===== src/rtl/gesture_code_matcher.sv =====
// gesture_code_matcher
//   Proximity-gesture code lock. The near/far input is synchronised and sampled
//   once per internal sample tick. The samples are matched MSB-first against one
//   of NUM_CODES selectable codes. The block also provides auto-relock, forced
//   relock, failed-attempt counting with a timed lockout, and progress/status
//   outputs.
// Ports
//   clock, reset  system clock; asynchronous active-high reset
//   near          raw proximity bit (asynchronous to clock)
//   codes         packed code table, code k = codes[k*CODE_LEN +: CODE_LEN]
//   code_sel      index of the active code (sampled when an entry starts)
//   lock_req      level; forces relock / aborts an entry in progress
//   tick          one-cycle sample strobe
//   progress      bits matched so far in the current entry
//   fail_count    consecutive failed attempts (saturating)
//   unlocked      high in UNLOCKED
//   locked_out    high in LOCKOUT
//   state         IDLE=0 ENTRY=1 UNLOCKED=2 LOCKOUT=3
module gesture_code_matcher #(
  parameter int CODE_LEN      = 9,
  parameter int NUM_CODES     = 4,
  parameter int SAMPLE_DIV    = 25000000,
  parameter int MAX_FAILS     = 3,
  parameter int LOCKOUT_TICKS = 20,
  parameter int UNLOCK_TICKS  = 10,
  localparam int SEL_W  = (NUM_CODES > 1) ? $clog2(NUM_CODES) : 1,
  localparam int PROG_W = $clog2(CODE_LEN + 1),
  localparam int FAIL_W = $clog2(MAX_FAILS + 1)
) (
  input  logic                          clock,
  input  logic                          reset,
  input  logic                          near,
  input  logic [NUM_CODES*CODE_LEN-1:0] codes,
  input  logic [SEL_W-1:0]              code_sel,
  input  logic                          lock_req,
  output logic                          tick,
  output logic [PROG_W-1:0]             progress,
  output logic [FAIL_W-1:0]             fail_count,
  output logic                          unlocked,
  output logic                          locked_out,
  output logic [1:0]                    state
);

  localparam int DIV_W   = $clog2(SAMPLE_DIV);
  localparam int TMR_MAX = (LOCKOUT_TICKS > UNLOCK_TICKS) ? LOCKOUT_TICKS : UNLOCK_TICKS;
  localparam int TMR_W   = (TMR_MAX > 0) ? $clog2(TMR_MAX + 1) : 1;

  typedef enum logic [1:0] {
    IDLE     = 2'd0,
    ENTRY    = 2'd1,
    UNLOCKED = 2'd2,
    LOCKOUT  = 2'd3
  } state_t;

  state_t                state_q, state_d;
  logic [DIV_W-1:0]      div_q, div_d;
  logic                  sync1_q, sync2_q;
  logic [CODE_LEN-1:0]   code_q, code_d;
  logic [PROG_W-1:0]     prog_q, prog_d;
  logic [FAIL_W-1:0]     fail_q, fail_d;
  logic [TMR_W-1:0]      timer_q, timer_d;
  logic                  tick_q, unlocked_q, locked_out_q;

  logic                  tick_int;
  logic                  near_s;
  logic                  sel_ok;
  logic [CODE_LEN-1:0]   sel_code;
  logic [CODE_LEN-1:0]   code_shift;
  logic                  exp_bit;
  logic                  do_fail;
  logic [FAIL_W-1:0]     fail_inc;

  assign near_s = sync2_q;

  // Sample divider: wraps at SAMPLE_DIV-1, which is the deciding cycle.
  always_comb begin
    tick_int = (div_q == DIV_W'(SAMPLE_DIV - 1));
    div_d    = tick_int ? '0 : div_q + 1'b1;
  end

  // Code table mux; an out-of-range selector never starts an entry.
  always_comb begin
    sel_ok   = (int'(code_sel) < NUM_CODES);
    sel_code = '0;
    for (int k = 0; k < NUM_CODES; k++) begin
      if (int'(code_sel) == k) sel_code = codes[k*CODE_LEN +: CODE_LEN];
    end
  end

  // The next expected bit is latched[CODE_LEN-1-progress]. It is taken by
  // shifting the already-matched bits out of the top of the latched code.
  always_comb begin
    code_shift = code_q << prog_q;
    exp_bit    = code_shift[CODE_LEN-1];
  end

  always_comb begin
    state_d  = state_q;
    prog_d   = prog_q;
    fail_d   = fail_q;
    timer_d  = timer_q;
    code_d   = code_q;
    do_fail  = 1'b0;
    fail_inc = (fail_q == FAIL_W'(MAX_FAILS)) ? fail_q : fail_q + 1'b1;

    if (lock_req && (state_q == ENTRY || state_q == UNLOCKED)) begin
      // Forced relock wins over a coincident tick; fail_count is left alone.
      state_d = IDLE;
      prog_d  = '0;
      timer_d = '0;
    end else if (tick_int) begin
      case (state_q)
        IDLE: begin
          if (sel_ok && near_s) begin
            if (sel_code[CODE_LEN-1]) begin
              code_d = sel_code;
              if (CODE_LEN == 1) begin
                state_d = UNLOCKED;
                fail_d  = '0;
                timer_d = '0;
              end else begin
                state_d = ENTRY;
                prog_d  = PROG_W'(1);
              end
            end else begin
              do_fail = 1'b1;
            end
          end
        end
        ENTRY: begin
          if (near_s == exp_bit) begin
            if (int'(prog_q) + 1 == CODE_LEN) begin
              state_d = UNLOCKED;
              prog_d  = '0;
              fail_d  = '0;
              timer_d = '0;
            end else begin
              prog_d = prog_q + 1'b1;
            end
          end else begin
            do_fail = 1'b1;
          end
        end
        UNLOCKED: begin
          if (int'(timer_q) + 1 >= UNLOCK_TICKS) begin
            state_d = IDLE;
            timer_d = '0;
          end else begin
            timer_d = timer_q + 1'b1;
          end
        end
        LOCKOUT: begin
          if (int'(timer_q) + 1 >= LOCKOUT_TICKS) begin
            state_d = IDLE;
            timer_d = '0;
            fail_d  = '0;
          end else begin
            timer_d = timer_q + 1'b1;
          end
        end
        default: state_d = IDLE;
      endcase

      // A failing sample ends the attempt outright; it is not reused as a start.
      if (do_fail) begin
        prog_d = '0;
        fail_d = fail_inc;
        if (fail_inc == FAIL_W'(MAX_FAILS)) begin
          state_d = LOCKOUT;
          timer_d = '0;
        end else begin
          state_d = IDLE;
        end
      end
    end
  end

  always_ff @(posedge clock or posedge reset) begin
    if (reset) begin
      state_q      <= IDLE;
      div_q        <= '0;
      sync1_q      <= 1'b0;
      sync2_q      <= 1'b0;
      code_q       <= '0;
      prog_q       <= '0;
      fail_q       <= '0;
      timer_q      <= '0;
      tick_q       <= 1'b0;
      unlocked_q   <= 1'b0;
      locked_out_q <= 1'b0;
    end else begin
      state_q      <= state_d;
      div_q        <= div_d;
      sync1_q      <= near;
      sync2_q      <= sync1_q;
      code_q       <= code_d;
      prog_q       <= prog_d;
      fail_q       <= fail_d;
      timer_q      <= timer_d;
      tick_q       <= tick_int;
      unlocked_q   <= (state_d == UNLOCKED);
      locked_out_q <= (state_d == LOCKOUT);
    end
  end

  assign tick       = tick_q;
  assign progress   = prog_q;
  assign fail_count = fail_q;
  assign unlocked   = unlocked_q;
  assign locked_out = locked_out_q;
  assign state      = state_q;

endmodule

===== config.mk =====
export PLATFORM = asap7
export DESIGN_NAME = gesture_code_matcher
export DESIGN_NICKNAME = d
export VERILOG_FILES = /design/src/rtl/gesture_code_matcher.sv
export SDC_FILE = /design/constraint.sdc
export NUM_CORES = 1
export LEC_CHECK = 0
export BUFFER_PORTS_ARGS = -buffer_cell BUFx3_ASAP7_75t_R
export CAP_MARGIN = 20
export CORE_MARGIN = 3
export CORE_UTILIZATION = 35
export CORNER = BC
export CTS_CLUSTER_SIZE = 12
export DETAILED_ROUTE_END_ITERATION = 12
export GPL_ROUTABILITY_DRIVEN = 1
export SLEW_MARGIN = 20
export SYNTH_ARGS = -nofsm -noshare
export SYNTH_HDL_FRONTEND = slang
export SYNTH_SLANG_ARGS = --single-unit

===== constraint.sdc =====
# times in ps, capacitances in fF
create_clock -name clock -period 308 [get_ports clock]
set_input_delay 30.8 -clock clock [delete_from_list [all_inputs] [get_ports clock]]
set_output_delay 30.8 -clock clock [all_outputs]
set_load 5 [all_outputs]

===== asap7_excerpts/config.mk =====
# Some lines of asap7/config.mk
# A value set with ?= is a default, which the design's own settings replace.
export DONT_USE_CELLS          = *x1p*_ASAP7* *xp*_ASAP7*
export DONT_USE_CELLS          += SDF* ICG*
export PLACE_DENSITY ?= 0.60
export MIN_ROUTING_LAYER       ?= M2
export MIN_CLK_ROUTING_LAYER   ?= M4
export MAX_ROUTING_LAYER       ?= M7

===== asap7_excerpts/tech.lef =====
# Some lines of asap7/lef/asap7_tech_1x_201209.lef
LAYER M2
  TYPE ROUTING ;
  DIRECTION HORIZONTAL ;
  WIDTH 0.018 ;
  PITCH 0.045 0.036 ;
END M2
LAYER M3
  TYPE ROUTING ;
  DIRECTION VERTICAL ;
  PITCH 0.036 ;
  WIDTH 0.018 ;
END M3
LAYER M4
  TYPE ROUTING ;
  DIRECTION HORIZONTAL ;
  PITCH 0.048 ;
  WIDTH 0.024 ;
END M4
LAYER M5
  TYPE ROUTING ;
  DIRECTION VERTICAL ;
  PITCH 0.048 ;
  WIDTH 0.024 ;
END M5
LAYER M6
  TYPE ROUTING ;
  DIRECTION HORIZONTAL ;
  PITCH 0.064 ;
  WIDTH 0.032 ;
END M6
LAYER M7
  TYPE ROUTING ;
  DIRECTION VERTICAL ;
  PITCH 0.064 ;
  WIDTH 0.032 ;
  TYPE ROUTING ;
  DIRECTION VERTICAL ;
END M7
# Some lines of asap7/lef/asap7sc7p5t_28_R_1x_220121a.lef
SITE asap7sc7p5t
  CLASS CORE ;
  SIZE 0.054 BY 0.270 ;
END asap7sc7p5t

===== asap7_excerpts/setRC.tcl =====
# Some lines of asap7/setRC.tcl
# kohm/um and fF/um, for estimates until the routed wires are extracted.
set_layer_rc -layer M2 -resistance 4.62311E-02 -capacitance 1.84542E-01
set_layer_rc -layer M3 -resistance 3.63251E-02 -capacitance 1.53955E-01
set_layer_rc -layer M4 -resistance 2.03083E-02 -capacitance 1.89434E-01
set_layer_rc -layer M5 -resistance 1.93005E-02 -capacitance 1.71593E-01
set_layer_rc -layer M6 -resistance 1.18619E-02 -capacitance 1.76146E-01
set_layer_rc -layer M7 -resistance 1.25311E-02 -capacitance 1.47030E-01
set_wire_rc -signal -resistance 3.23151E-02 -capacitance 1.73323E-01
set_wire_rc -clock -resistance 5.13971E-02 -capacitance 1.44549E-01

===== asap7_excerpts/cells.lib =====
/* Parts of the Liberty data used for synthesis and timing (excerpt, values as in the source). It
   holds, for a selection of cell families, the type with the most instances after synthesis of the
   first run. Some cells of the worst setup path after synthesis of the first run are included. Some
   of that path's arcs have their delay table, with only the index points near the path's slews and
   loads. Units and nominal conditions, the same in each file, are given once. Other cells,
   attributes and tables are omitted. */
/* asap7/lib/NLDM/asap7sc7p5t_INVBUF_RVT_FF_nldm_220122.lib.gz */
library (asap7sc7p5t_INVBUF_RVT_FF_nldm_211120) {
  delay_model : table_lookup;
  capacitive_load_unit (1,ff);
  leakage_power_unit : "1pW";
  time_unit : "1ps";
  voltage_unit : "1V";
  nom_temperature : 0;
  nom_voltage : 0.77;
  operating_conditions (PVT_0P77V_0C) {
    process : 1;
    temperature : 0;
    voltage : 0.77;
  }
  lu_table_template (delay_template_7x7_x1) {
    variable_1 : input_net_transition;
    variable_2 : total_output_net_capacitance;
  }
  cell (BUFx3_ASAP7_75t_R) {
    area : 0.08748;
    pin (Y) {
      direction : output;
      function : "A";
      max_capacitance : 92.16;
      timing () {
        related_pin : "A";
        timing_sense : positive_unate;
        timing_type : combinational;
        cell_fall (delay_template_7x7_x1) {
          index_1 ("5, 10, 20");
          index_2 ("1.44, 2.88, 5.76, 11.52");
          values ( \
            "12.1753, 13.7857, 16.5021, 21.2998", \
            "13.7892, 15.4008, 18.1104, 22.91", \
            "16.8735, 18.4813, 21.196, 26.0084" \
          );
        }
      }
    }
    pin (A) {
      direction : input;
      capacitance : 0.693513;
    }
  }
  cell (INVx1_ASAP7_75t_R) {
    area : 0.04374;
    leakage_power () {
      value : 32.6162;
    }
    pin (Y) {
      direction : output;
      function : "!A";
      max_capacitance : 46.08;
    }
    pin (A) {
      direction : input;
      capacitance : 0.683716;
    }
  }
}
/* asap7/lib/NLDM/asap7sc7p5t_SIMPLE_RVT_FF_nldm_211120.lib.gz */
library (asap7sc7p5t_SIMPLE_RVT_FF_nldm_250407) {
  lu_table_template (delay_template_7x7) {
    variable_1 : input_net_transition;
    variable_2 : total_output_net_capacitance;
  }
  cell (AND2x2_ASAP7_75t_R) {
    area : 0.08748;
    cell_leakage_power : 91.3895;
    leakage_power () {
      value : 91.3895;
    }
    pin (Y) {
      direction : output;
      function : "(A * B)";
      max_capacitance : 92.16;
    }
    pin (A) {
      direction : input;
      capacitance : 0.565527;
    }
    pin (B) {
      direction : input;
      capacitance : 0.577011;
    }
  }
  cell (AND2x4_ASAP7_75t_R) {
    area : 0.1458;
    pin (Y) {
      direction : output;
      function : "(A * B)";
      max_capacitance : 184.32;
      timing () {
        related_pin : "B";
        timing_sense : positive_unate;
        timing_type : combinational;
        cell_rise (delay_template_7x7) {
          index_1 ("5, 10");
          index_2 ("2.88, 5.76, 11.52");
          values ( \
            "14.0492, 16.5452, 20.8609", \
            "15.5063, 17.9984, 22.314" \
          );
        }
      }
    }
    pin (A) {
      direction : input;
      capacitance : 1.12829;
    }
    pin (B) {
      direction : input;
      capacitance : 1.0873;
    }
  }
  cell (NAND2x1_ASAP7_75t_R) {
    area : 0.08748;
    cell_leakage_power : 73.0228;
    leakage_power () {
      value : 73.0228;
    }
    pin (Y) {
      direction : output;
      function : "(!A) + (!B)";
      max_capacitance : 46.08;
    }
    pin (A) {
      direction : input;
      capacitance : 1.07898;
    }
    pin (B) {
      direction : input;
      capacitance : 1.08055;
    }
  }
  cell (OR5x1_ASAP7_75t_R) {
    area : 0.11664;
    pin (Y) {
      direction : output;
      function : "(A) + (B) + (C) + (D) + (E)";
      max_capacitance : 46.08;
      timing () {
        related_pin : "A";
        timing_sense : positive_unate;
        timing_type : combinational;
        cell_fall (delay_template_7x7) {
          index_1 ("20, 40, 80");
          index_2 ("2.88, 5.76");
          values ( \
            "36.6507, 45.1517", \
            "41.723, 50.2192", \
            "49.1674, 57.8134" \
          );
        }
      }
    }
    pin (A) {
      direction : input;
      capacitance : 0.56734;
    }
    pin (B) {
      direction : input;
      capacitance : 0.522478;
    }
    pin (C) {
      direction : input;
      capacitance : 0.520474;
    }
    pin (D) {
      direction : input;
      capacitance : 0.52088;
    }
    pin (E) {
      direction : input;
      capacitance : 0.561649;
    }
  }
}
/* asap7/lib/NLDM/asap7sc7p5t_SEQ_RVT_FF_nldm_220123.lib */
library (asap7sc7p5t_SEQ_RVT_FF_nldm_220123) {
  lu_table_template (delay_template_7x7) {
    variable_1 : input_net_transition;
    variable_2 : total_output_net_capacitance;
  }
  cell (DFFASRHQNx1_ASAP7_75t_R) {
    area : 0.37908;
    leakage_power () {
      value : 190.671;
    }
    pin (QN) {
      direction : output;
      function : "IQN";
      max_capacitance : 46.08;
      timing () {
        related_pin : "CLK";
        timing_sense : non_unate;
        timing_type : rising_edge;
        cell_fall (delay_template_7x7) {
          index_1 ("5, 10, 20");
          index_2 ("1.44, 2.88, 5.76");
          values ( \
            "40.4407, 46.7566, 56.3899", \
            "41.9779, 48.2945, 57.9249", \
            "44.7739, 51.0991, 60.73" \
          );
        }
      }
    }
    pin (CLK) {
      direction : input;
      capacitance : 0.503152;
    }
    pin (D) {
      direction : input;
      capacitance : 0.623429;
    }
    pin (RESETN) {
      direction : input;
      capacitance : 0.802909;
    }
    pin (SETN) {
      direction : input;
      capacitance : 1.16446;
    }
    ff (IQN,IQNN) {
      clear : "!SETN";
      clocked_on : "CLK";
      next_state : "!D";
      preset : "!RESETN";
    }
  }
}

=== Word level (Yosys, flattened, before mapping) ===
Index checks and enable logic that the tools add are counted.

* Output and inout bits: 11
* Input port bits: 42
* Word-level logic and storage cells: 95
* Register bits after elaboration: 52

* Order comparisons: 2
* Eq/ne operators: 19
* Bitwise logic cells: 1
* Reduce and logical (&&, ||, !) cells: 10
* $add $sub $neg: 6
* Shift operators: 1
* Mux-type cells: 45

{| class="wikitable"
|+ Operator list
! kind !! count
|-
| $mux 5 || 8
|-
| $mux 9 || 4
|-
| $ge 32x5->1 const B || 1
|-
| $mux 2 || 15
|-
| $mux 4 || 7
|-
| $add 25x1->25 const B || 1
|-
| $eq 25x25->1 const B || 1
|-
| $mux 25 || 1
|-
| $eq 2x2->1 const B || 8
|-
| $pmux 5 s3 || 1
|-
| $reduce_and 5->1 || 2
|-
| $shl 9x4->9 || 1
|-
| $ne 4x4->1 const B || 2
|-
| $pmux 2 s4 || 1
|-
| $pmux 4 s2 || 1
|-
| $add 5x1->6 const B || 1
|-
| $ge 6x5->1 const B || 1
|-
| $ne 3x1->1 const B || 2
|-
| $reduce_and 6->1 || 1
|-
| $add 4x1->5 const B || 1
|-
| $add 5x1->5 const B || 1
|-
| $eq 5x4->1 const B || 1
|-
| $mux 1 || 5
|-
| $add 4x1->4 const B || 1
|-
| other kinds (14) || 16
|}

=== Longest topological paths before layout ===
Gate-level depths: netlist of the first run.

* Word-level depth: 14
* Depth in mapped cells: 9
* Depth with buffers taken out: 7

=== Worst setup path before layout of the first run ===
OpenSTA, ideal clock, no wires.

* Kind: flip-flop to flip-flop
* From: reg div_q[0]
* To: reg div_q[21]
* Stages on the path, launching flop included: 9
* Arrival time: 267.5 ps
* Setup slack: 25.9 ps
* Required time: 293.4 ps
* Buffers on the path: 1
* Setup time: 14.6 ps
* Cells stage by stage: DFFASRHQNx1 -> OR5x1 -> OR4x1 -> BUFx3 -> OR5x1 -> OR3x2 -> OR2x2 -> XOR2x2 -> AND2x4

* Longest elaborated chain between the ends: 2
* Elaborated cells on any way between the ends: 3
* Classes of those cells: add/sub (1); eq/ne (1); mux (1)

{| class="wikitable"
|+ RTL lines
! what !! RTL line !! source
|-
| from (decl) || 56 || <nowiki>logic [DIV_W-1:0] div_q, div_d;</nowiki>
|-
| from (signal assigned) || 193 || <nowiki>div_q <= div_d;</nowiki>
|-
| $add 25x1->25 / $eq 25x25->1 (equally long branches) || 78, 77 ||
|-
| $mux 25 (*) || 78 || <nowiki>div_d = tick_int ? '0 : div_q + 1'b1;</nowiki>
|-
| via div_d[21] || 56 ||
|}

The timed path passes the listed nets; every way through them passes the cells marked *.
A chain may end at the register's enable or synchronous reset.

=== Final worst setup path of the first run ===
* From: reg div_q[13]
* To: reg timer_q[1]

* Longest elaborated chain between the ends: 2

{| class="wikitable"
|+ RTL lines
! what !! RTL line !! source
|-
| $eq 25x25->1 || 77 || <nowiki>tick_int = (div_q == DIV_W'(SAMPLE_DIV - 1));</nowiki>
|-
| $reduce_bool 2->1 (no source line) || -- ||
|-
| to (signal assigned) || 199 || <nowiki>timer_q <= timer_d;</nowiki>
|-
| to (decl) || 61 || <nowiki>logic [TMR_W-1:0] timer_q, timer_d;</nowiki>
|}

No other way between the ends.

=== Cells and area after synthesis of the first run, for the excerpt's cell types ===
{| class="wikitable"
|+ Instances and area
! cell !! count !! area (um^2)
|-
| DFFASRHQNx1 || 52 || 19.712
|-
| INVx1 || 43 || 1.881
|-
| NAND2x1 || 35 || 3.062
|-
| AND2x2 || 27 || 2.362
|-
| OR5x1 || 5 || 0.583
|-
| BUFx3 || 2 || 0.175
|-
| AND2x4 || 1 || 0.146
|-
| other types (25) || 204 || 21.476
|-
| all cells || 369 || 49.397
|}

=== Worst setup path after synthesis of the first run, arc by arc ===
OpenSTA, ideal clock, no wires.

* Kind: flip-flop to flip-flop
* Launch clock arrival: 0.0 ps

{| class="wikitable"
|+ Arcs
! cell !! arc !! edges !! input transition (ps) !! load capacitance (fF) !! cell delay (ps) !! output arrival (ps)
|-
| DFFASRHQNx1 || CLK to QN || rise to fall || 0.0 || 4.06 || 49.2 || 49.2
|-
| OR5x1 || A to Y || fall to fall || 32.4 || 2.91 || 39.9 || 89.0
|-
| OR4x1 || C to Y || fall to fall || 22.9 || 0.69 || 28.0 || 117.0
|-
| BUFx3 || A to Y || fall to fall || 10.0 || 5.66 || 18.0 || 135.1
|-
| OR5x1 || E to Y || fall to fall || 12.6 || 4.04 || 44.5 || 179.5
|-
| OR3x2 || C to Y || fall to fall || 28.3 || 2.90 || 31.2 || 210.8
|-
| OR2x2 || B to Y || fall to fall || 14.2 || 1.68 || 19.4 || 230.1
|-
| XOR2x2 || B to Y || fall to rise || 8.9 || 1.09 || 24.4 || 254.5
|-
| AND2x4 || B to Y || rise to rise || 8.1 || 0.62 || 13.0 || 267.5
|}

* Arrival time: 267.5 ps
* Required time: 293.4 ps
* Setup slack: 25.9 ps

==> metrics.md, run 1 <==
| Metric | Value |
|---|---|
| Final hold vios | `0` |
| Worst setup margin | `25.6 ps` |
| Cts bufs inserted | `5` |
| Period Utilization, post-route | `0.917` |
| Unrepaired setup endpoints after global routing | `no` |
| P_leak | `~33 nW` |
| Num ports | `53` |
| CP arrival | `around 330 ps` |
| Routed len/inst | `about 1.8 µm` |
| CTS clk-pin slew, worst paths | `around 25 ps` |
| Least-Margin Pin Slew | `123 ps` |
| Synth unique cells | `32` |
| Synth Cell Area | `around 49 µm²` |
| Vias in the first global route | `3250` |
| Seq pwr share | `0.461` |
| Initial Utilization | `0.360` |
| CTS sink count | `52` |
| Vias post-DR | `between 3000 and 4000` |
| Synth top area share | `0.399` |
| Die Y | `about 18 µm` |
| Status | `finished clean` |
| Drt drc | `0` |
| Clk Latency, worst-skew pair | `47 ps` |
| Global-route wire length before repair | `1580 µm` |
| Synth area leader | `DFFASRHQNx1` |
| Final ANT Viol Nets | `0` |
| Overall Power | `about 380 µW` |
| PwrDens | `6370 nW/µm²` |
| Net Switching | `around 120 µW` |
| Number of standard cells after synthesis | `369` |
| Row cnt | `43` |
| Dpl ws | `roughly 30 ps` |
| Final slew viol count | `0` |
| Post-Syn Area per Cell | `about 0.13 µm²` |
| Post-synthesis sequential area ratio | `0.399` |
| Async S/R FF share, synth | `1.00` |
| CP Launch Type | `register` |
| Crit Path Category | `reg2reg` |
| Synth area leaders | `DFFASRHQNx1 (40%), NAND2x1 (6.2%), OA21x2 (5.0%)` |
| Final Wtd Congestion | `between 0.5 and 0.6` |
| Flop and latch count out of synthesis | `52` |
| Final setup fails | `0` |
| CTS tree | `built` |
| Syn-to-layout area delta | `19.5%` |
| CTS root buf | `BUFx4` |
| Sw Share | `0.328` |
| Highest clock rate | `approximately 3500 MHz` |
| PortBufs | `between 50 and 60` |
| Core Region | `137 µm²` |
| Time the worst path needs with I/O delays and setup | `about 280 ps` |
| Max-Cap Viols | `0` |
| Die width | `17.9 µm` |
| Post-CTS Setup Inserts | `0` |
| Synth warn | `1` |
| Worst-path fanout max | `13` |
| Int Power | `between 200 and 300 µW` |
| Combinational power share | `0.172` |
| Global route overflow | `0` |
| Vias per cell | `6.25` |
| Setup crit end kind | `register` |
| Slew margin rel. | `0.617` |
| Ys flop type | `DFFASRHQNx1` |
| Worst vdd ir | `~2400 µV` |
| # H-tree levels | `2` |
| Hold WC Path Type | `in2reg` |
| Hpwl dp | `around 790 µm` |
| Clock share of power | `0.367` |
| Resized cells post-CTS | `0` |
| Min Hold Slack | `approximately 3.5 ps` |
| Largest net degree at the start of global routing | `53` |
| # diodes | `0` |
| Drt total wl | `just under 1000 µm` |
| Clock tree buffer depth | `2` |
| Clk_skew | `4.83 ps` |
| Iter 0 DRT Violations | `between 70 and 80` |
| # nets final | `513` |
| WP data required | `351 ps` |
| Ratio of cells with drive above 1 in the final layout | `0.367` |
| Drt first pass iters | `4` |
| Final setup TNS | `0 ps` |
| Total track usage | `0.0374` |
| Top-count cell post-synth | `DFFASRHQNx1` |
| Die ar. | `roughly 320 µm²` |
| List of most frequent post-synthesis cells | `DFFASRHQNx1 (52), INVx1 (43), NAND2x1 (35)` |
[registers in the layout, indices dropped and copies added, names as in the netlist]
name,flops
near_s,1
div_q,25
code_q,9
tick,1
progress,4
state,2
timer_q,5
sync1_q,1
unlocked,1
locked_out,1
fail_count,2
[power groups by stage]
stage	registers (mW)	clock network [mW]	logic, mW
4_1_cts	0.173	0.142	0.0653
3_5_place_dp	0.179	0	0.0647
3_3_place_gp	0.179	0	0.0642
5_1_grt	0.174	0.149	0.0688
6_report	0.173	0.138	0.0648
2_1_floorplan	0.179	0	0.0449
[layer usage]
layer	vias up	routed length, µm	track usage
M2	1890	379	0.0781
M5	0	30	0.0130
M7	-	0	0
M3	165	412	0.0628
M6	0	0	0
M1	1415	-	-
M4	15	168	0.0316
[kinds of logic (layout without fill, tap and decap cells)]
family / after synthesis / in the layout / share of synthesized area
AND/OR/NAND/NOR: 146 / 146 / 0.273
AO/OA/AOI/OAI: 93 / 93 / 0.212
other: 1 / 52 / 0.000885
XOR/XNOR: 15 / 15 / 0.0487
buffers and inverters: 62 / 114 / 0.0667
flip-flops: 52 / 52 / 0.399
[metrics by stage]
| step | utilization | cell area [µm²] | std cells |
|---|---|---|---|
| after floorplan | - | 51.6 | 420 |
| after global placement | 0.423 | 58.1 | 548 |
| after detailed placement | 0.423 | 58.1 | 548 |
| after CTS | 0.430 | 59.0 | 558 |
| after global routing | 0.430 | 59.0 | 558 |
| final | 0.430 | 59.0 | 558 |
[cell usage in the layout, fill, tap and decap left out, types with 12 or more instances in the layout]
cell,n
INVx1,43
OA211x2,18
DFFASRHQNx1,52
NOR2x1,13
OA21x2,24
BUFx3,61
NAND2x1,35
OR2x2,14
TIEHIx1,52
AND3x1,15
OAI21x1,12
OR4x1,13
OR3x1,15
AND2x2,27
AO21x1,19
[final timing paths]
kind	from	endpoint	slack, ps	cells after the start
min	near	sync1_q$_DFF_PP0_	3	3
max reg2reg	div_q[13]$_DFF_PP0_	timer_q[1]$_DFFE_PP0P_	26	7
max	div_q[13]$_DFF_PP0_	timer_q[1]$_DFFE_PP0P_	26	7
min in group asynchronous	reset	sync1_q$_DFF_PP0_	12	3
max in group asynchronous	reset	timer_q[2]$_DFFE_PP0P_	263	3
min reg2reg	sync1_q$_DFF_PP0_	near_s$_DFF_PP0_	33	1
[what timing repair did]
| item | 4_1_cts | 5_1_grt |
|---|---|---|
| setup endpoints to repair | 0 | 0 |
| endpoints found under the hold margin | 1 | 0 |
| hold buffers | 2 | 0 |
[worst max-delay path: stages (launching register included)]
cell and delay (ps):
DFFASRHQNx1 56, OR4x1 41, OR4x1 29, OR4x1 51
NAND2x1 37, OA211x2 28, AOI21x1 6, OA211x2 27
[cell type report]
type | count | area [µm²]
Timing Repair Buffer | 63 | 5.48
Clock buffer | 5 | 0.510
Tie cell | 52 | 2.27
Multi-Input combinational cell | 254 | 26.3
Fill cell | 699 | 78.3
Inverter | 43 | 1.88
Clock inverter | 3 | 0.306
Sequential cell | 52 | 19.7
Tap cell | 86 | 2.51
(Power assumes the default switching activity.)
==> run 2: changes to the inputs <==
--- a/config.mk
+++ b/config.mk
@@ -13,7 +13,7 @@
 export CTS_CLUSTER_SIZE = 12
 export DETAILED_ROUTE_END_ITERATION = 12
 export GPL_ROUTABILITY_DRIVEN = 1
-export SLEW_MARGIN = 20
+export SLEW_MARGIN = 0
 export SYNTH_ARGS = -nofsm -noshare
 export SYNTH_HDL_FRONTEND = slang
 export SYNTH_SLANG_ARGS = --single-unit
==> constraint.sdc (replaced) <==
# times in ps, capacitances in fF
create_clock -name clock -period 353 [get_ports clock]
set_input_delay 35.3 -clock clock [delete_from_list [all_inputs] [get_ports clock]]
set_output_delay 35.3 -clock clock [all_outputs]
set_load 5 [all_outputs]
==> metrics.md, run 2 (synthesis results as in run 1) <==
| Metric | Value |
|---|---|
| Biggest regs | `div_q (25), code_q (9), timer_q (5)` |
| Cell area after layout | `58.7 µm² (-0.59%)` |
| Worst-path fanout max | `7 (-6)` |
| Drt total wl | `990 µm (-0.20%)` |
| Final hold vios | `0 (unchanged)` |
| Routed len/inst | `1.80 µm (+1.1%)` |
| Inst Count DP | `541 (-1.3%)` |
| Min Hold Slack | `10.6 ps (+7.10 ps)` |
| Hpwl dp | `799 µm (+0.83%)` |
| P_leak | `32.0 nW (-1.6%)` |
| Storage cell area | `19.7 µm² (unchanged)` |
| Status | `finished clean` |
| CTS root buf | `BUFx4` |
| Fillcell total | `722 (+3.3%)` |
| Largest net degree at the start of global routing | `53 (unchanged)` |
| Worst setup margin | `56.5 ps (+30.9 ps)` |
| PortBufs | `52 (unchanged)` |
| Syn-to-layout area delta | `18.8%` |
| Final slew viol count | `0 (unchanged)` |
| Cts bufs inserted | `5 (unchanged)` |
| Die ar. | `320 µm² (unchanged)` |
| Slew margin rel. | `0.614 (-0.00337)` |
| Clock tree buffer depth | `2 (unchanged)` |
| Drt first pass iters | `3 (-1)` |
| Setup crit end kind | `register` |
| Row cnt | `43 (unchanged)` |
| Final setup fails | `0 (unchanged)` |
| CP arrival | `329 ps (+4 ps)` |
| Time the worst path needs with I/O delays and setup | `296 ps (+14.1 ps)` |
| Largest Register | `div_q` |
| Global route overflow | `0 (unchanged)` |
| Clk_skew | `3.59 ps (-1.24 ps)` |
| Die Y | `17.9 µm (unchanged)` |
| Resized cells post-CTS | `0 (unchanged)` |
| # diodes | `0 (unchanged)` |
| CTS tree | `built` |
| Commonest non-fill, non-tap cell in the layout | `BUFx3` |
| Global-route wire length before repair | `1580 µm (unchanged)` |
| Max FFs per register | `25 (unchanged)` |
| # H-tree levels | `2 (unchanged)` |
| Num ports | `53 (unchanged)` |
| Final ANT Viol Nets | `0 (unchanged)` |
| Vias in the first global route | `3247 (-0.092%)` |
| # nets final | `506 (-1.4%)` |
| Unrepaired setup endpoints after global routing | `no` |
| Vias per cell | `6.35 (+1.7%)` |
| Clk Latency, worst-skew pair | `45 ps (-2 ps)` |
| Final setup TNS | `0 ps (unchanged)` |
| Commonest non-fill, non-tap cells in the layout | `BUFx3 (54), DFFASRHQNx1 (52), TIEHIx1 (52)` |
| Vias post-DR | `3500 (+0.43%)` |
| Multi-input logic area | `26.3 µm² (unchanged)` |
| Top Metal Used | `M5` |
| Drt drc | `0 (unchanged)` |
| Finished Core Util | `0.427 (-0.00255)` |
| Die width | `17.9 µm (unchanged)` |
| M3 wire len | `416 µm (+0.97%)` |
| Dpl ws | `59.8 ps (+30.1 ps)` |
| Non-Filler Instances | `551 (-1.3%)` |
| Worst vdd ir | `2360 µV (-2.1%)` |
| Least-Margin Pin Slew | `124 ps (+1.08 ps)` |
| M4 WL | `176 µm (+4.8%)` |
| Placed cell area | `57.4 µm² (-1.1%)` |
| Wl on M2 | `373 µm (-1.6%)` |
| Final Wtd Congestion | `0.523 (-6.0%)` |
| Total track usage | `0.0371 (-0.000237)` |
| Core Region | `137 µm² (unchanged)` |
| CP Launch Type | `register` |
| Iter 0 DRT Violations | `117 (+52%)` |
| Ratio of cells with drive above 1 in the final layout | `0.357 (-0.00954)` |
| Initial Utilization | `0.360 (unchanged)` |
| CTS sink count | `52 (unchanged)` |
| Period Utilization, post-route | `0.840 (-0.0769)` |
| PwrDens | `6080 nW/µm² (-4.6%)` |
| Highest clock rate | `3370 MHz (-4.8%)` |
| Max-Cap Viols | `0 (unchanged)` |
| Overall Power | `357 µW (-5.2%)` |
| Crit Path Category | `reg2reg` |
| WP data required | `385 ps (+34 ps)` |
| CTS clk-pin slew, worst paths | `23 ps (-3 ps)` |
| Hold WC Path Type | `in2reg` |
==> run 2: changes by cell type in the layout (fill, tap and decap cells not counted) <==
cell and change:
BUFx12 +2, BUFx3 -7, INVx5 -2
==> run 2: area by class of cell <==
class | count | area share
Sequential cell | 52 | 0.336
Clock inverter | 1 | 0.00174
Tie cell | 52 | 0.0388
Timing Repair Buffer | 56 | 0.0830
Tap cell | 86 | 0.0427
Multi-Input combinational cell | 254 | 0.449
Clock buffer | 7 | 0.0167
Inverter | 43 | 0.0321
==> run 2: final timing paths <==
path                                     from                   to  slack (ps)  cells past startpoint
max                        div_q[0]$_DFF_PP0_  div_q[21]$_DFF_PP0_          57                      7
max reg2reg                div_q[0]$_DFF_PP0_  div_q[21]$_DFF_PP0_          57                      7
min reg2reg                 sync1_q$_DFF_PP0_     near_s$_DFF_PP0_          30                      1
min                                      near    sync1_q$_DFF_PP0_          11                      3
max in group asynchronous               reset   unlocked$_DFF_PP0_         301                      3
min in group asynchronous               reset    sync1_q$_DFF_PP0_          20                      3
==> run 2: power breakdown <==
part / internal, mW / switching [mW] / leakage (nW)
registers: 0.148 / 0.00404 / 5.68
clock network: 0.0748 / 0.0744 / 0.919
logic: 0.0304 / 0.0249 / 25.4
==> run 2: timing repair <==
| item | in CTS | in global routing |
|---|---|---|
| setup buffers | 0 | 0 |
| hold buffers | 2 | 0 |
| endpoints found under the hold margin | 1 | 0 |
==> run 2: worst max-delay path: stages (launching register included) <==
cell	delay, ps
DFFASRHQNx1	56
OR5x1	42
OR4x1	45
OR5x1	49
OR3x2	32
OR2x2	20
XOR2x2	25
AND2x4	13
==> run 2: layer usage <==
layer / GRT usage / vias up
M1: - / 1401
M2: 0.0778 / 1890
M3: 0.0639 / 190
M4: 0.0315 / 19
M5: 0.0105 / 0
M6: 0 / 0
M7: 0 / -
==> run 3: changes to the inputs <==
==> constraint.sdc (replaced) <==
# times in ps, capacitances in fF
create_clock -name clock -period 310 [get_ports clock]
set_input_delay 31 -clock clock [delete_from_list [all_inputs] [get_ports clock]]
set_output_delay 31 -clock clock [all_outputs]
set_load 5 [all_outputs]
==> metrics.md, run 3 (synthesis results as in run 1) <==
| Metric | Value |
|---|---|
| Die ar. | `320 µm² (unchanged)` |
| Highest clock rate | `3470 MHz (+2.9%)` |
| Placed cell area | `58.1 µm² (+1.1%)` |
| Cell area after layout | `59.2 µm² (+0.94%)` |
| P_leak | `32.8 nW (+2.3%)` |
| Clk Latency, worst-skew pair | `45 ps (about the same)` |
| Vias in the first global route | `3186 (-1.9%)` |
| Final ANT Viol Nets | `0 (unchanged)` |
| CP Launch Type | `register` |
| Die Y | `17.9 µm (unchanged)` |
| Multi-input logic area | `26.3 µm² (unchanged)` |
| Final hold vios | `0 (unchanged)` |
| Syn-to-layout area delta | `19.9%` |
| Hold WC Path Type | `in2reg` |
| Storage cell area | `19.7 µm² (unchanged)` |
| # nets final | `513 (+1.4%)` |
| Num ports | `53 (unchanged)` |
| Most frequent CP cell | `OR4x1` |
| Vias post-DR | `3507 (+0.20%)` |
| Crit-path cells | `OR4x1, OR4x1, OR4x1, NAND2x1, OA211x2, AOI21x1, OA211x2` |
| Biggest regs | `div_q (25), code_q (9), timer_q (5)` |
| Largest net degree at the start of global routing | `53 (unchanged)` |
| Iter 0 DRT Violations | `105 (-10%)` |
| Seq pwr share | `0.433 (+0.007)` |
| # H-tree levels | `2 (unchanged)` |
| Commonest non-fill, non-tap cell in the layout | `BUFx3` |
| Overall Power | `397 µW (+11%)` |
| Net Switching | `116 µW (+12%)` |
| Status | `finished clean` |
| Post-CTS Setup Inserts | `0 (unchanged)` |
| Combinational power share | `0.162 (+0.007)` |
| Crit Path Category | `reg2reg` |
| Min Hold Slack | `6.07 ps (-4.49 ps)` |
| Fillcell total | `704 (-2.5%)` |
| Clock share of power | `0.404 (-0.014)` |
| Drt total wl | `1000 µm (+1.0%)` |
| Total track usage | `0.0375 (+0.000401)` |
| CTS root buf | `BUFx4` |
| Int Power | `282 µW (+11%)` |
| Vias per cell | `6.28 (-1.1%)` |
| Finished Core Util | `0.431 (+0.00404)` |
| Core Region | `137 µm² (unchanged)` |
| Slew margin rel. | `0.617 (+0.00288)` |
| Final slew viol count | `0 (unchanged)` |
| Hpwl dp | `798 µm (-0.11%)` |
| Row cnt | `43 (unchanged)` |
| # diodes | `0 (unchanged)` |
| PortBufs | `52 (unchanged)` |
| Critical path's largest stage delay | `56 ps (about the same)` |
| Max FFs per register | `25 (unchanged)` |
| Time the worst path needs with I/O delays and setup | `288 ps (-8.43 ps)` |
| WP data required | `352 ps (-34 ps)` |
| Unrepaired setup endpoints after global routing | `no` |
| Global-route wire length before repair | `1590 µm (+0.32%)` |
| CTS clk-pin slew, worst paths | `22 ps (about the same)` |
| Final setup TNS | `0 ps (unchanged)` |
| Least-Margin Pin Slew | `123 ps (-0.923 ps)` |
| Drt first pass iters | `4 (+1)` |
| Worst-path fanout max | `14 (+7)` |
| Final Wtd Congestion | `0.568 (+8.6%)` |
| Clk_skew | `3.82 ps (+0.236 ps)` |
| Initial Utilization | `0.360 (unchanged)` |
| Sw Share | `0.291 (+0.00156)` |
| Largest Register | `div_q` |
| Drt drc | `0 (unchanged)` |
| Setup crit end kind | `register` |
| Slowest-stage cell, CP | `DFFASRHQNx1` |
| Routed len/inst | `1.79 µm (-0.26%)` |
| Final setup fails | `0 (unchanged)` |
| Global route overflow | `0 (unchanged)` |
| Ratio of cells with drive above 1 in the final layout | `0.367 (+0.00954)` |
| Commonest non-fill, non-tap cells in the layout | `BUFx3 (61), DFFASRHQNx1 (52), TIEHIx1 (52)` |
| Period Utilization, post-route | `0.929 (+0.0893)` |
| Die width | `17.9 µm (unchanged)` |
| CTS tree | `built` |
| Max-Cap Viols | `0 (unchanged)` |
| PwrDens | `6710 nW/µm² (+10%)` |
| CTS sink count | `52 (unchanged)` |
| Worst vdd ir | `2440 µV (+3.7%)` |
| Cts bufs inserted | `5 (unchanged)` |
| CP arrival | `330 ps (about the same)` |
| Clock tree buffer depth | `2 (unchanged)` |
[run 3: worst max-delay path, delay by kind of cell (launching register included)]
family / cells / cell delay (ps)
AOI/OAI and AO/OA: 3 / 61
DFF: 1 / 56
and+or+nand+nor: 4 / 163
[run 3: layer usage]
metal,vias up,routed length (µm),global-route usage
M6,0,0,0
M2,1941,383,0.0772
M7,-,0,0
M5,0,30,0.0128
M1,1415,-,-
M4,16,160,0.0321
M3,135,426,0.0640
[run 3: cell type report]
type,count,area share
inverters,43,0.0318
tie cells,52,0.0384
repair buffers,63,0.0926
multi-input cells,254,0.445
clock buffers,7,0.0155
flip-flops and latches,52,0.333
clock inverters,1,0.00172
well taps,86,0.0423
[run 3: final timing paths]
kind	start	end	slack [ps]	depth (start not counted)
worst max register to register	div_q[11]$_DFF_PP0_	timer_q[1]$_DFFE_PP0P_	22	7
worst max-delay path	div_q[11]$_DFF_PP0_	timer_q[1]$_DFFE_PP0P_	22	7
max in group asynchronous	reset	state[0]$_DFF_PP0_	264	3
min in group asynchronous	reset	sync1_q$_DFF_PP0_	14	3
worst min-delay path	near	sync1_q$_DFF_PP0_	6	3
worst min register to register	sync1_q$_DFF_PP0_	near_s$_DFF_PP0_	30	1
[run 3: repair_timing]
action | 4_1_cts | 5_1_grt
resized for setup | 0 | 0
endpoints found under the hold margin | 1 | 0
hold buffers | 2 | 0
[run 3: stage by stage]
| step | worst slack (ps) | instances |
|---|---|---|
| floorplan | 27.9 | 420 |
| global placement | 31.2 | 548 |
| detailed placement | 27.9 | 548 |
| CTS | 24.7 | 558 |
| global route | 14.6 | 558 |
| finish | 21.9 | 558 |
[run 3: power by group through the flow]
| stage | clock (mW) | combinational [mW] | sequential, mW |
|---|---|---|---|
| final | 0.161 | 0.0645 | 0.172 |
| after global routing | 0.172 | 0.0683 | 0.173 |
| after CTS | 0.166 | 0.0648 | 0.172 |
| after detailed placement | 0 | 0.0642 | 0.178 |
| after global placement | 0 | 0.0638 | 0.178 |
| after floorplan | 0 | 0.0447 | 0.177 |
